[src/rtl/mult16_pkg.sv]
// Shared widths, FSM states and per-step shift amounts for mult16_seq.
// Signed operation is enabled by defining MULT16_SIGNED_EN.
package mult16_pkg;

   localparam int OP_W   = 16;
   localparam int RES_W  = 32;
   localparam int STEP_W = 2;

   localparam logic [4:0] SHIFT_S0 = 5'd0;
   localparam logic [4:0] SHIFT_S1 = 5'd8;
   localparam logic [4:0] SHIFT_S2 = 5'd8;
   localparam logic [4:0] SHIFT_S3 = 5'd16;

   typedef enum logic [1:0] {
      S_IDLE,
      S_MUL,
      S_DONE
   } state_e;

   function automatic logic [4:0] step_shift(
      input logic [STEP_W-1:0] s
   );
      logic [4:0] sh;
      sh = SHIFT_S0;
      unique case (s)
         2'd0: sh = SHIFT_S0;
         2'd1: sh = SHIFT_S1;
         2'd2: sh = SHIFT_S2;
         2'd3: sh = SHIFT_S3;
      endcase
      return sh;
   endfunction

endpackage

[src/rtl/mult16_seq_if.sv]
// Start/done handshake and operand/result bus of the 16-bit multiplier.
// Signed operation is enabled by defining MULT16_SIGNED_EN.
interface mult16_seq_if;
   import mult16_pkg::*;

   logic             start;
   logic [OP_W-1:0]  a;
   logic [OP_W-1:0]  b;
   logic             busy;
   logic             done;
   logic [RES_W-1:0] result;

   modport master (
      output start, a, b,
      input  busy, done, result
   );

   modport slave (
      input  start, a, b,
      output busy, done, result
   );

endinterface

[src/rtl/multiplier8.sv]
// Combinational 8x8 unsigned multiplier core shared by mult16_seq.
// Signed operation of the parent is enabled by defining MULT16_SIGNED_EN.
module multiplier8 (
   input  logic [7:0]  a,
   input  logic [7:0]  b,
   output logic [15:0] result
);

   assign result = 16'(a) * 16'(b);

endmodule

[src/rtl/mult16_seq.sv]
// 16x16 multiplier: four byte-pair steps through one shared 8x8 core.
// Define MULT16_SIGNED_EN for two's-complement operands.
module mult16_seq
   import mult16_pkg::*;
(
   input  logic         clk,
   input  logic         rst_n,
   mult16_seq_if.slave  bus
);

   state_e             state_q, state_d;
   logic [STEP_W-1:0]  step_q, step_d;
   logic [OP_W-1:0]    a_q, a_d;
   logic [OP_W-1:0]    b_q, b_d;
   logic [RES_W-1:0]   acc_q, acc_d;
   logic [RES_W-1:0]   res_q, res_d;

   logic [7:0]         m_a, m_b;
   logic [15:0]        prod;
   logic [RES_W-1:0]   pp;
   logic [RES_W-1:0]   sum;
   logic [RES_W-1:0]   fin;
   logic [OP_W-1:0]    a_in, b_in;

`ifdef MULT16_SIGNED_EN
   logic neg_q, neg_d;

   // Magnitudes feed the unsigned datapath; 0x8000 maps to itself.
   assign a_in = bus.a[OP_W-1] ? OP_W'(-bus.a) : bus.a;
   assign b_in = bus.b[OP_W-1] ? OP_W'(-bus.b) : bus.b;
   assign fin  = neg_q ? RES_W'(-sum) : sum;
`else
   assign a_in = bus.a;
   assign b_in = bus.b;
   assign fin  = sum;
`endif

   always_comb begin
      m_a = a_q[7:0];
      m_b = b_q[7:0];
      unique case (step_q)
         2'd0: begin m_a = a_q[7:0];  m_b = b_q[7:0];  end
         2'd1: begin m_a = a_q[7:0];  m_b = b_q[15:8]; end
         2'd2: begin m_a = a_q[15:8]; m_b = b_q[7:0];  end
         2'd3: begin m_a = a_q[15:8]; m_b = b_q[15:8]; end
      endcase
   end

   multiplier8 u_mul8 (
      .a      (m_a),
      .b      (m_b),
      .result (prod)
   );

   assign pp  = RES_W'(prod) << step_shift(step_q);
   assign sum = acc_q + pp;

   always_comb begin
      state_d = state_q;
      step_d  = step_q;
      a_d     = a_q;
      b_d     = b_q;
      acc_d   = acc_q;
      res_d   = res_q;
`ifdef MULT16_SIGNED_EN
      neg_d   = neg_q;
`endif
      unique case (state_q)
         S_IDLE, S_DONE: begin
            state_d = S_IDLE;
            if (bus.start) begin
               state_d = S_MUL;
               step_d  = '0;
               a_d     = a_in;
               b_d     = b_in;
               acc_d   = '0;
`ifdef MULT16_SIGNED_EN
               neg_d   = bus.a[OP_W-1] ^ bus.b[OP_W-1];
`endif
            end
         end
         S_MUL: begin
            acc_d  = sum;
            step_d = step_q + 2'd1;
            if (step_q == 2'd3) begin
               res_d   = fin;
               state_d = S_DONE;
            end
         end
         default: state_d = S_IDLE;
      endcase
   end

   always_ff @(posedge clk or negedge rst_n) begin
      if (!rst_n) begin
         state_q <= S_IDLE;
         step_q  <= '0;
         a_q     <= '0;
         b_q     <= '0;
         acc_q   <= '0;
         res_q   <= '0;
`ifdef MULT16_SIGNED_EN
         neg_q   <= 1'b0;
`endif
      end else begin
         state_q <= state_d;
         step_q  <= step_d;
         a_q     <= a_d;
         b_q     <= b_d;
         acc_q   <= acc_d;
         res_q   <= res_d;
`ifdef MULT16_SIGNED_EN
         neg_q   <= neg_d;
`endif
      end
   end

   assign bus.busy   = (state_q == S_MUL);
   assign bus.done   = (state_q == S_DONE);
   assign bus.result = res_q;

endmodule

[src/flat_wrapper.sv]
// flat-port wrapper written by rule: the top's interface ports become plain ports
module mult16_seq_flat import mult16_pkg::*;
  (clk, rst_n, bus_start, bus_a, bus_b, bus_busy, bus_done, bus_result);
  mult16_seq_if bus_i ();
  input  logic clk;
  input  logic rst_n;
  input wire logic [$bits(bus_i.start)-1:0] bus_start;
  input wire logic [$bits(bus_i.a)-1:0] bus_a;
  input wire logic [$bits(bus_i.b)-1:0] bus_b;
  output wire logic [$bits(bus_i.busy)-1:0] bus_busy;
  output wire logic [$bits(bus_i.done)-1:0] bus_done;
  output wire logic [$bits(bus_i.result)-1:0] bus_result;
  assign bus_i.start = bus_start;
  assign bus_i.a = bus_a;
  assign bus_i.b = bus_b;
  assign bus_busy = bus_i.busy;
  assign bus_done = bus_i.done;
  assign bus_result = bus_i.result;
  mult16_seq u_core (.clk(clk), .rst_n(rst_n), .bus(bus_i));
endmodule
[config.mk]
export PLATFORM = ihp-sg13g2
export DESIGN_NAME = mult16_seq_flat
export DESIGN_NICKNAME = d
export VERILOG_FILES = /design/src/rtl/mult16_pkg.sv /design/src/rtl/mult16_seq_if.sv /design/src/rtl/multiplier8.sv /design/src/rtl/mult16_seq.sv /design/src/flat_wrapper.sv
export SDC_FILE = /design/constraint.sdc
export NUM_CORES = 1
export LEC_CHECK = 0
export BUFFER_PORTS_ARGS = -buffer_cell sg13g2_buf_2
export CAP_MARGIN = 20
export CORE_UTILIZATION = 63
export DETAILED_ROUTE_END_ITERATION = 7
export GPL_ROUTABILITY_DRIVEN = 0
export HOLD_SLACK_MARGIN = 0.02
export PLACE_DENSITY = 0.84
export REMOVE_ABC_BUFFERS = 1
export SYNTH_ARGS = -nofsm -noshare
export SYNTH_HDL_FRONTEND = slang
export SYNTH_SLANG_ARGS = --single-unit
[constraint.sdc]
create_clock -name clk -period 5.9 [get_ports clk]
set_input_delay 1.475 -clock clk [delete_from_list [all_inputs] [get_ports clk]]
set_output_delay 1.475 -clock clk [all_outputs]
set_load 0.02 [all_outputs]
==> results of run 1 <==
[stage by stage]
step	instance area [sq um]	hold WS, ps	util [%]	setup slack [ps]	setup TNS, ps
after global routing	18000	295	70.4	-84.8	-114
final	18000	282	70.4	300	0
after floorplan	15400	263	-	396	0
after detailed placement	16700	275	65.3	76.2	0
after global placement	16700	270	65.3	237	0
after CTS	17500	283	68.6	122	0
[final timing paths]
check,startpoint,end,slack (ps),cells past startpoint
max in group asynchronous,rst_n,u_core.a_q[11]$_DFFE_PN0P_,3480,5
hold reg to reg,u_core.bus.result[10]$_DFFE_PN0P_,u_core.bus.result[10]$_DFFE_PN0P_,280,2
setup / recovery,u_core.a_q[1]$_DFFE_PN0P_,u_core.acc_q[31]$_DFFE_PN0P_,300,35
min in group asynchronous,rst_n,u_core.acc_q[18]$_DFFE_PN0P_,1420,1
setup reg to reg,u_core.a_q[1]$_DFFE_PN0P_,u_core.acc_q[31]$_DFFE_PN0P_,300,35
hold / removal,u_core.bus.result[10]$_DFFE_PN0P_,u_core.bus.result[10]$_DFFE_PN0P_,280,2
[worst register-to-register path: cells and delay by family, from the launching register on]
family,cells,stage delay [ps]
AO/OA/AOI/OAI,20,2650
flip-flops,1,240
multiplexers,3,570
AND/OR/NAND/NOR,7,1200
buffers and inverters,4,630
XOR/XNOR,1,200
[routing by layer]
layer	up-vias	track usage [%]	share of wire, %
Metal1	4494	-	-
Metal2	4068	27.8	52
Metal3	398	16.0	41
Metal4	6	0.230	6.8
Metal5	-	0	0.11
[what timing repair did]
action,CTS,global route
gates resized for setup,0,15
endpoints found under the hold margin,0,0
pin swaps,1,29
setup endpoints to repair,1,11
setup buffers,3,54
[flip-flops by register name, summed over array words and instances, names as in the netlist]
register,cells
u_core.bus.result,32
u_core.a_q,16
u_core.state_q,2
u_core.acc_q,32
u_core.b_q,16
u_core.step_q,2
[synth_stat cells (32+ instances only)]
library cell       n  area (sq um)
sg13g2_nand2_1   192          1390
sg13g2_o21ai_1   156          1420
sg13g2_dfrbpq_1  100          4900
sg13g2_xnor2_1    99          1440
sg13g2_a21oi_1    69           626
sg13g2_nor2_1     68           494
sg13g2_buf_1      62           450
sg13g2_mux2_1     62          1120
sg13g2_xor2_1     48           697
sg13g2_and2_1     38           345
sg13g2_inv_1      36           196
sg13g2_nor3_1     32           290
[placed cells by master, fill, tap and decap left out, drive strengths merged, types with 5 or more instances in the layout]
master	synthesis	routed
xnor2	99	99
nor2b	17	17
a22oi	26	26
inv	36	48
dfrbpq	100	100
nand4	13	13
and4	5	5
xor2	48	48
nand2	196	196
or4	5	5
nand3b	9	9
nand2b	24	24
a221oi	19	19
o21ai	156	156
nor3	34	34
mux2	63	63
or2	18	18
nor4	9	9
nor2	68	68
a21oi	73	73
nand3	22	22
buf	94	234
and2	38	38
a21o	31	31
[cell families after synthesis]
logic type | synth area share (%)
multiplexers | 7.00
AND/OR/NAND/NOR | 24.2
AO/OA/AOI/OAI | 18.6
buffers and inverters | 7.22
flip-flops | 29.9
XOR/XNOR | 13.0
[layout make-up]
| cell class | count | area [sq um] | area share [%] |
|---|---|---|---|
| clock buffers | 17 | 749 | 4.17 |
| inverters | 36 | 196 | 1.09 |
| repair buffers | 217 | 1730 | 9.60 |
| multi-input cells | 980 | 10300 | 57.5 |
| flip-flops and latches | 100 | 4900 | 27.3 |
| clock inverters | 12 | 65.3 | 0.363 |
==> metrics.csv, run 1 <==
stage,metric,value,unit
worst_setup_path,critical path arrival,5780,ps
grt,maximum number of pins on one net before global-route repair,17,
sta,max-fanout violation count,1,
yosys,Synth warnings,1,
drt,remaining routing DRC violations,0,
yosys,Post-Syn Area per Cell,13.5,sq um
sta,Tcrit/Tclk final,94.9,%
run,max-cap viol count,0,
worst_setup_path,number of buffers and inverters on the critical path,4,
drt,1st-iter DRT viols,713,
yosys,part of the Yosys area used for sequential elements,29.9,%
sta,Hold Fails Final Rpt,0,
worst_setup_path,crit path capture type,register,
drt,Metal3 layer wire length in the routed design,13300,um
clock_tree,clock tree sinks,100,
drt,first-pass iteration count of the detailed router,4,
finish,number of antenna diodes,0,
worst_hold_path,class of the most critical hold timing path,reg2reg,
yosys,Synth Instances,1210,
sta,Rel. slew slack,83.0,%
grt,via count of the first global-routing pass,8120,
placement,cell count after placement,1276,
worst_setup_path,Max Fanout on Critical Path,8,
die,Die Y,196,um
clock_tree,number of buffers created by CTS,17,
sta,min Tclk post-route,5600,ps
die,die area,38500,sq um
drt,wire length on Metal2,16700,um
drt,average wire per standard cell,23.6,um
clock_tree,number of levels the H-tree was split into,4,
sta,count of final setup violators,0,
outcome,status,finished with violations,
finish,# nets final,1387,
clock_tree,worst skew pair latency,300,ps
drt,wire length on Metal4,2180,um
grt,remaining global-route overflow,0,
outcome,failing checks,fanout limit,
grt,global-route wire length before repair,49400,um
yosys,cell area after synthesis,16400,sq um
clock_tree,clock tree buffer depth,2,
drt,antenna-violating nets left,0,
die,placeable core region,25500,sq um
worst_setup_path,required time of the critical path,6080,ps
placement,post-detail-place hpwl,24300,um
die,starting utilization of the core area,64.1,%
drt,vias per cell,6.58,
worst_setup_path,crit path max-delay cell type,sg13g2_or4_1,
worst_setup_path,delay of the slowest cell on the worst path,280,ps
clock_tree,CTS tree,done,
worst_setup_path,CP Launch Type,register,
sta,FMAX,0.179,GHz
sta,slew at the pin with the worst max-slew slack,427,ps
worst_setup_path,Most common cell on crit path,sg13g2_o21ai_1,
finish,final-layout fill cell count,1243,
yosys,count of distinct cell types in the synthesized netlist,35,
finish,number of cells in the finished layout apart from fillers,1362,
clock_tree,clock-pin slew reported for the worst setup and hold paths after clock tree synthesis,30,ps
drt,routed vias,8966,
die,number of ports placed on the die boundary,69,
worst_setup_path,top cell family by delay on the critical path,compound AO/OA/AOI/OAI gates,
yosys,Synth Flop Type,sg13g2_dfrbpq_1,
die,die extent in x,196,um
drt,total wire length after detailed routing,32200,um
finish,Synth-to-Final Area Change,9.87,%
grt,antenna violations before repair,0,
clock_tree,"Hold-fix buffers, CTS",0,
sta,setup clock skew after layout,9.51,ps
die,TAP cells,0,
die,count of standard-cell rows,42,
finish,share of cells above drive strength 1,8.96,%
sta,Final Slew Violations,0,
worst_setup_path,Crit Path Category,reg2reg,
clock_tree,cell at the root of the clock tree,sg13g2_buf_8,
yosys,number of synthesized register bits,100,
placement,Buffers on Ports,68,
grt,total routing usage reported by global routing,10.7,%
Power of run 1 is left out: the tool's default activity adds up to more than one toggle a clock period on the data nets, which glitch-free logic cannot reach.
==> inputs of run 2 (changes only) <==
--- a/config.mk
+++ b/config.mk
@@ -5,14 +5,14 @@
 export SDC_FILE = /design/constraint.sdc
 export NUM_CORES = 1
 export LEC_CHECK = 0
+export ABC_AREA = 1
 export BUFFER_PORTS_ARGS = -buffer_cell sg13g2_buf_2
 export CAP_MARGIN = 20
-export CORE_UTILIZATION = 63
+export CORE_UTILIZATION = 62
 export DETAILED_ROUTE_END_ITERATION = 7
 export GPL_ROUTABILITY_DRIVEN = 0
-export HOLD_SLACK_MARGIN = 0.02
-export PLACE_DENSITY = 0.84
-export REMOVE_ABC_BUFFERS = 1
+export HOLD_SLACK_MARGIN = 0.08
+export PLACE_DENSITY = 0.83
 export SYNTH_ARGS = -nofsm -noshare
 export SYNTH_HDL_FRONTEND = slang
 export SYNTH_SLANG_ARGS = --single-unit
==> run 2 against run 1 <==
Non-clock buffer count is 103 lower. Register-to-register slack better by 750 ps. Global-route usage is 0.076 points higher. Routed wire length is 13% lower. The flow still finishes with violations (fanout limit). Maximum frequency is 15% higher. Setup slack better by 750 ps. Utilization is 1.5 points lower. Flip-flop and latch count stayed put. Critical path type unchanged. Synthesized cell count is 3.5% lower.
==> metrics.csv, run 2 <==
stage,metric,value,unit
sta,slew at the pin with the worst max-slew slack,489,ps
drt,1st-iter DRT viols,488,
die,number of ports placed on the die boundary,69,
worst_setup_path,Max Fanout on Critical Path,8,
placement,post-detail-place hpwl,23000,um
worst_setup_path,number of buffers and inverters on the critical path,4,
die,placeable core region,23200,sq um
yosys,largest area contributor in the synthesized netlist,sg13g2_dfrbpq_1,
sta,RSZ-0062 raised after global routing,no,
grt,maximum number of pins on one net before global-route repair,17,
yosys,commonest cells in the netlist,"263 x sg13g2_nand2_1, 126 x sg13g2_inv_1, 112 x sg13g2_nand3_1, 110 x sg13g2_nor2_1, 100 x sg13g2_dfrbpq_1",
yosys,Post-Syn Area per Cell,12.6,sq um
yosys,cell area after synthesis,14700,sq um
sta,Final Slew Violations,0,
yosys,Post-Syn Nets,1203,
die,Die Y,189,um
finish,share of cells above drive strength 1,13.5,%
worst_hold_path,class of the most critical hold timing path,reg2reg,
worst_setup_path,crit path capture type,register,
clock_tree,CTS tree,done,
finish,"most common cell after layout, fill and taps aside",sg13g2_nand2_1,
run,max-cap viol count,0,
finish,"top library cells by usage in the layout, fill and taps aside","263 x sg13g2_nand2_1, 138 x sg13g2_inv_1, 112 x sg13g2_nand3_1",
sta,min Tclk post-route,4850,ps
outcome,status,finished with violations,
worst_setup_path,crit path max-delay cell type,sg13g2_o21ai_1,
clock_tree,number of buffers created by CTS,17,
drt,remaining routing DRC violations,0,
sta,Tcrit/Tclk final,82.3,%
yosys,count of distinct cell types in the synthesized netlist,34,
drt,vias per cell,5.94,
yosys,top cells by area in the synthesized netlist,"sg13g2_dfrbpq_1 33%, sg13g2_nand2_1 13%, sg13g2_nand3_1 6.9%, sg13g2_nor2_1 5.4%, sg13g2_xnor2_1 5.0%",
worst_setup_path,Most common cell on crit path,sg13g2_nand2_2,
worst_setup_path,required time of the critical path,6060,ps
worst_setup_path,CP Launch Type,register,
worst_setup_path,Crit Path Category,reg2reg,
drt,routed vias,7589,
placement,Buffers on Ports,68,
yosys,most numerous cell in the Yosys netlist,sg13g2_nand2_1,
clock_tree,clock-pin slew reported for the worst setup and hold paths after clock tree synthesis,30,ps
clock_tree,clock tree buffer depth,2,
sta,Rel. slew slack,80.5,%
clock_tree,"Hold-fix buffers, CTS",0,
clock_tree,clock tree sinks,100,
sta,FMAX,0.206,GHz
drt,total wire length after detailed routing,28100,um
worst_setup_path,top cell family by delay on the critical path,simple AND/OR/NAND/NOR gates,
drt,first-pass iteration count of the detailed router,7,
finish,Synth-to-Final Area Change,8.89,%
drt,antenna-violating nets left,0,
grt,antenna violations before repair,0,
yosys,part of the Yosys area used for sequential elements,33.3,%
die,die extent in x,189,um
grt,global-route wire length before repair,45600,um
worst_setup_path,delay of the slowest cell on the worst path,350,ps
grt,total routing usage reported by global routing,10.7,%
yosys,number of synthesized register bits,100,
clock_tree,setup bufs post-CTS,0,
yosys,Synth warnings,1,
sta,Total Neg Setup Slack,0,ps
outcome,failing checks,fanout limit,
grt,via count of the first global-routing pass,7414,
sta,max-fanout violation count,1,
die,starting utilization of the core area,63.3,%
finish,# nets final,1303,
yosys,area share of the largest cell type after synthesis,33.3,%
sta,count of final setup violators,0,
yosys,Synth Instances,1168,
sta,setup clock skew after layout,13.3,ps
sta,Hold Fails Final Rpt,0,
drt,average wire per standard cell,22.0,um
clock_tree,worst skew pair latency,310,ps
die,die area,35700,sq um
worst_setup_path,critical path arrival,5020,ps
grt,remaining global-route overflow,0,
die,TAP cells,0,
die,count of standard-cell rows,40,
finish,number of antenna diodes,0,
clock_tree,number of gates resized after cts,0,
clock_tree,number of levels the H-tree was split into,4,
clock_tree,cell at the root of the clock tree,sg13g2_buf_8,
yosys,Synth Flop Type,sg13g2_dfrbpq_1,
[run 2: final timing paths]
path / startpoint / endpoint / slack, ps / cells past startpoint
min in group asynchronous: rst_n / u_core.bus.result[4]$_DFFE_PN0P_ / 1400 / 1
worst max-delay path: u_core.step_q[0]$_DFFE_PN0P_ / u_core.bus.result[30]$_DFFE_PN0P_ / 1050 / 46
max in group asynchronous: rst_n / u_core.acc_q[15]$_DFFE_PN0P_ / 3280 / 6
worst min register to register: u_core.bus.result[16]$_DFFE_PN0P_ / u_core.bus.result[16]$_DFFE_PN0P_ / 290 / 2
worst min-delay path: u_core.bus.result[16]$_DFFE_PN0P_ / u_core.bus.result[16]$_DFFE_PN0P_ / 290 / 2
worst max register to register: u_core.step_q[0]$_DFFE_PN0P_ / u_core.bus.result[30]$_DFFE_PN0P_ / 1050 / 46
[run 2: cells by family after synthesis]
group / Yosys count / synth area share (%)
multiplexers: 39 / 4.81
AO/OA/AOI/OAI: 134 / 8.81
XOR/XNOR: 92 / 9.08
flip-flops: 100 / 33.3
AND/OR/NAND/NOR: 637 / 35.8
buffers and inverters: 166 / 8.16
[run 2: per-stage QoR]
step | hold slack, ps | instance area [sq um] | instances | setup WS, ps | utilization [%]
floorplan | 268 | 14700 | 1168 | 2080 | -
global route | 301 | 16000 | 1278 | 415 | 68.9
global placement | 278 | 15200 | 1249 | 1350 | 65.4
CTS | 293 | 16000 | 1278 | 1140 | 68.9
finish | 288 | 16000 | 1278 | 1050 | 68.9
detailed placement | 283 | 15200 | 1249 | 1170 | 65.4
[run 2: worst reg2reg max path: cells and delay by family (launching register included)]
| kind | cells | stage delay (ps) |
|---|---|---|
| and+or+nand+nor | 34 | 2620 |
| AOI/OAI and AO/OA | 6 | 1010 |
| buffers and inverters | 4 | 480 |
| xor gates and xnor gates | 2 | 350 |
| DFF | 1 | 250 |
[run 2: final cells by class]
type | count | area [sq um]
Timing Repair Buffer | 114 | 951
Fill cell | 1151 | 7220
Clock buffer | 17 | 749
Clock inverter | 12 | 65.3
Multi-Input combinational cell | 902 | 8600
Sequential cell | 100 | 4900
Inverter | 133 | 740
[run 2: metal layers]
| metal | track usage (%) | routed length, um |
|---|---|---|
| Metal5 | 0 | 0 |
| Metal4 | 0.262 | 1360 |
| Metal3 | 17.0 | 12300 |
| Metal2 | 26.8 | 14400 |
Power of run 2 is left out for the same reason.
==> inputs of run 3 (changes only) <==
--- a/config.mk
+++ b/config.mk
@@ -8,11 +8,11 @@
 export ABC_AREA = 1
 export BUFFER_PORTS_ARGS = -buffer_cell sg13g2_buf_2
 export CAP_MARGIN = 20
-export CORE_UTILIZATION = 62
+export CORE_UTILIZATION = 56
 export DETAILED_ROUTE_END_ITERATION = 7
 export GPL_ROUTABILITY_DRIVEN = 0
 export HOLD_SLACK_MARGIN = 0.08
-export PLACE_DENSITY = 0.83
+export PLACE_DENSITY = 0.79
 export SYNTH_ARGS = -nofsm -noshare
 export SYNTH_HDL_FRONTEND = slang
 export SYNTH_SLANG_ARGS = --single-unit
==> constraint.sdc (replaced) <==
create_clock -name clk -period 4.03 [get_ports clk]
set_input_delay 1.0075 -clock clk [delete_from_list [all_inputs] [get_ports clk]]
set_output_delay 1.0075 -clock clk [all_outputs]
set_load 0.02 [all_outputs]
==> run 3 against run 2 <==
Cell count increased by 14%. Cell area increased by 11%. The flow finishes with violations (fanout limit, setup timing). Highest routed layer is now Metal5. Critical path type unchanged. Utilization about the same. Flip-flop and latch count unchanged. Maximum frequency increased by 16%. Clock-buffer cell count unchanged. Die area increased by 8.7%. Worst hold slack about the same. Register-to-register slack got worse by 1200 ps. Via count increased by 7.2%. Setup slack got worse by 1200 ps. Sequential share of layout area decreased by 2.9 points.
==> metrics.csv, run 3 (synthesis gave the netlist of run 2 again) <==
stage,metric,value,unit
outcome,status,finished with violations,
outcome,failing checks,"fanout limit, setup timing",
clock_tree,number of levels the H-tree was split into,4,
grt,via count of the first global-routing pass,7912,
clock_tree,clock tree buffer depth,2,
drt,antenna-violating nets left,0,
die,die extent in x,197,um
clock_tree,number of buffers created by CTS,17,
clock_tree,CTS tree,done,
drt,remaining routing DRC violations,0,
clock_tree,worst skew pair latency,310,ps
die,count of standard-cell rows,42,
sta,min Tclk post-route,4170,ps
worst_setup_path,delay of the slowest cell on the worst path,230,ps
finish,Multi-input gate area,8790,sq um
sta,setup clock skew after layout,18.7,ps
finish,"most common cell after layout, fill and taps aside",sg13g2_nand2_1,
sta,Total Neg Setup Slack,-1090,ps
grt,global-route wire length before repair,48100,um
sta,RSZ-0062 raised after global routing,yes,
placement,Buffers on Ports,68,
die,number of ports placed on the die boundary,69,
grt,total routing usage reported by global routing,10.3,%
worst_setup_path,required time of the critical path,4210,ps
worst_setup_path,Max Fanout on Critical Path,7,
worst_setup_path,critical path arrival,4350,ps
sta,max-fanout violation count,1,
worst_setup_path,crit path max-delay cell type,sg13g2_xnor2_1,
sta,Hold Fails Final Rpt,0,
clock_tree,cell at the root of the clock tree,sg13g2_buf_8,
drt,1st-iter DRT viols,495,
sta,Tcrit/Tclk final,103,%
drt,first-pass iteration count of the detailed router,5,
die,placeable core region,25700,sq um
sta,Final Slew Violations,0,
drt,routed vias,8139,
finish,"top library cells by usage in the layout, fill and taps aside","239 x sg13g2_nand2_1, 205 x sg13g2_buf_1, 137 x sg13g2_inv_1",
finish,final-layout fill cell count,1294,
finish,number of antenna diodes,0,
run,max-cap viol count,0,
clock_tree,clock-pin slew reported for the worst setup and hold paths after clock tree synthesis,30,ps
sta,slew at the pin with the worst max-slew slack,373,ps
finish,Register Area,4900,sq um
finish,share of cells above drive strength 1,17.0,%
sta,FMAX,0.240,GHz
sta,Rel. slew slack,85.1,%
sta,count of final setup violators,15,
worst_setup_path,Crit Path Category,reg2reg,
finish,# nets final,1488,
worst_setup_path,Most common cell on crit path,sg13g2_nand2_2,
sta,worst-case hold slack,287,ps
grt,remaining global-route overflow,0,
drt,Metal3 layer wire length in the routed design,12600,um
placement,post-detail-place hpwl,22900,um
grt,maximum number of pins on one net before global-route repair,17,
worst_setup_path,crit path capture type,register,
die,TAP cells,0,
drt,total wire length after detailed routing,29800,um
drt,wire length on Metal4,1650,um
drt,average wire per standard cell,20.3,um
finish,final core utilization,68.9,%
die,die area,38800,sq um
die,Die Y,197,um
finish,Synth-to-Final Area Change,20.4,%
worst_setup_path,CP Launch Type,register,
grt,antenna violations before repair,0,
die,starting utilization of the core area,57.2,%
drt,vias per cell,5.56,
drt,wire length on Metal2,15500,um
worst_hold_path,class of the most critical hold timing path,reg2reg,
sta,final setup slack of the worst path,-138,ps
clock_tree,clock tree sinks,100,
==> run 3: cell count changes in the layout (fill, tap and decap cells not counted), sizes merged <==
cell  delta
buf    +185
==> run 3: area by class of cell <==
class                      instances  share of cell area (%)
sequential                       100                    27.7
inverter                         133                    4.21
clock inverter                    12                   0.369
multi-input combinational        902                    49.7
clock buffer                      17                    4.24
timing repair buffer             299                    13.8
==> run 3: critical path: cells and delay by family (launching register included) <==
family | cells | cell delay, ps
and+or+nand+nor | 28 | 1880
xor gates and xnor gates | 6 | 940
buffers and inverters | 7 | 540
AOI/OAI and AO/OA | 4 | 460
DFF | 1 | 210
==> run 3: per-stage QoR <==
stage | setup WS (ps) | cells | area, sq um
2_1_floorplan | 214 | 1168 | 14700
3_3_place_gp | -19.9 | 1342 | 15900
3_5_place_dp | -123 | 1342 | 15900
4_1_cts | -32.3 | 1438 | 17400
5_1_grt | -572 | 1463 | 17700
6_report | -138 | 1463 | 17700
==> run 3: worst paths after layout <==
check                                                  startpoint                                end  slack [ps]  cells after the start
worst max register to register       u_core.step_q[0]$_DFFE_PN0P_       u_core.acc_q[28]$_DFFE_PN0P_        -140                     45
worst min register to register  u_core.bus.result[21]$_DFFE_PN0P_  u_core.bus.result[21]$_DFFE_PN0P_         290                      2
worst max-delay path                 u_core.step_q[0]$_DFFE_PN0P_       u_core.acc_q[28]$_DFFE_PN0P_        -140                     45
worst min-delay path            u_core.bus.result[21]$_DFFE_PN0P_  u_core.bus.result[21]$_DFFE_PN0P_         290                      2
max in group asynchronous                                   rst_n  u_core.bus.result[26]$_DFFE_PN0P_        2110                      5
min in group asynchronous                                   rst_n        u_core.acc_q[5]$_DFFE_PN0P_         960                      1
==> run 3: routing by layer <==
| metal | vias up | part of all wire [%] | track usage [%] |
|---|---|---|---|
| Metal4 | 2 | 5.5 | 0.410 |
| Metal1 | 4360 | - | - |
| Metal5 | - | 0.050 | 0 |
| Metal3 | 286 | 42 | 16.0 |
| Metal2 | 3491 | 52 | 26.1 |
==> run 3: what timing repair did <==
item                       4_1_cts  5_1_grt
cloned                           0        0
pin swaps                       44       62
setup endpoints to repair       16       34
setup buffers                   67       39
hold buffers                     0        0
gates resized for setup         36       29
Power of run 3 is left out for the same reason.
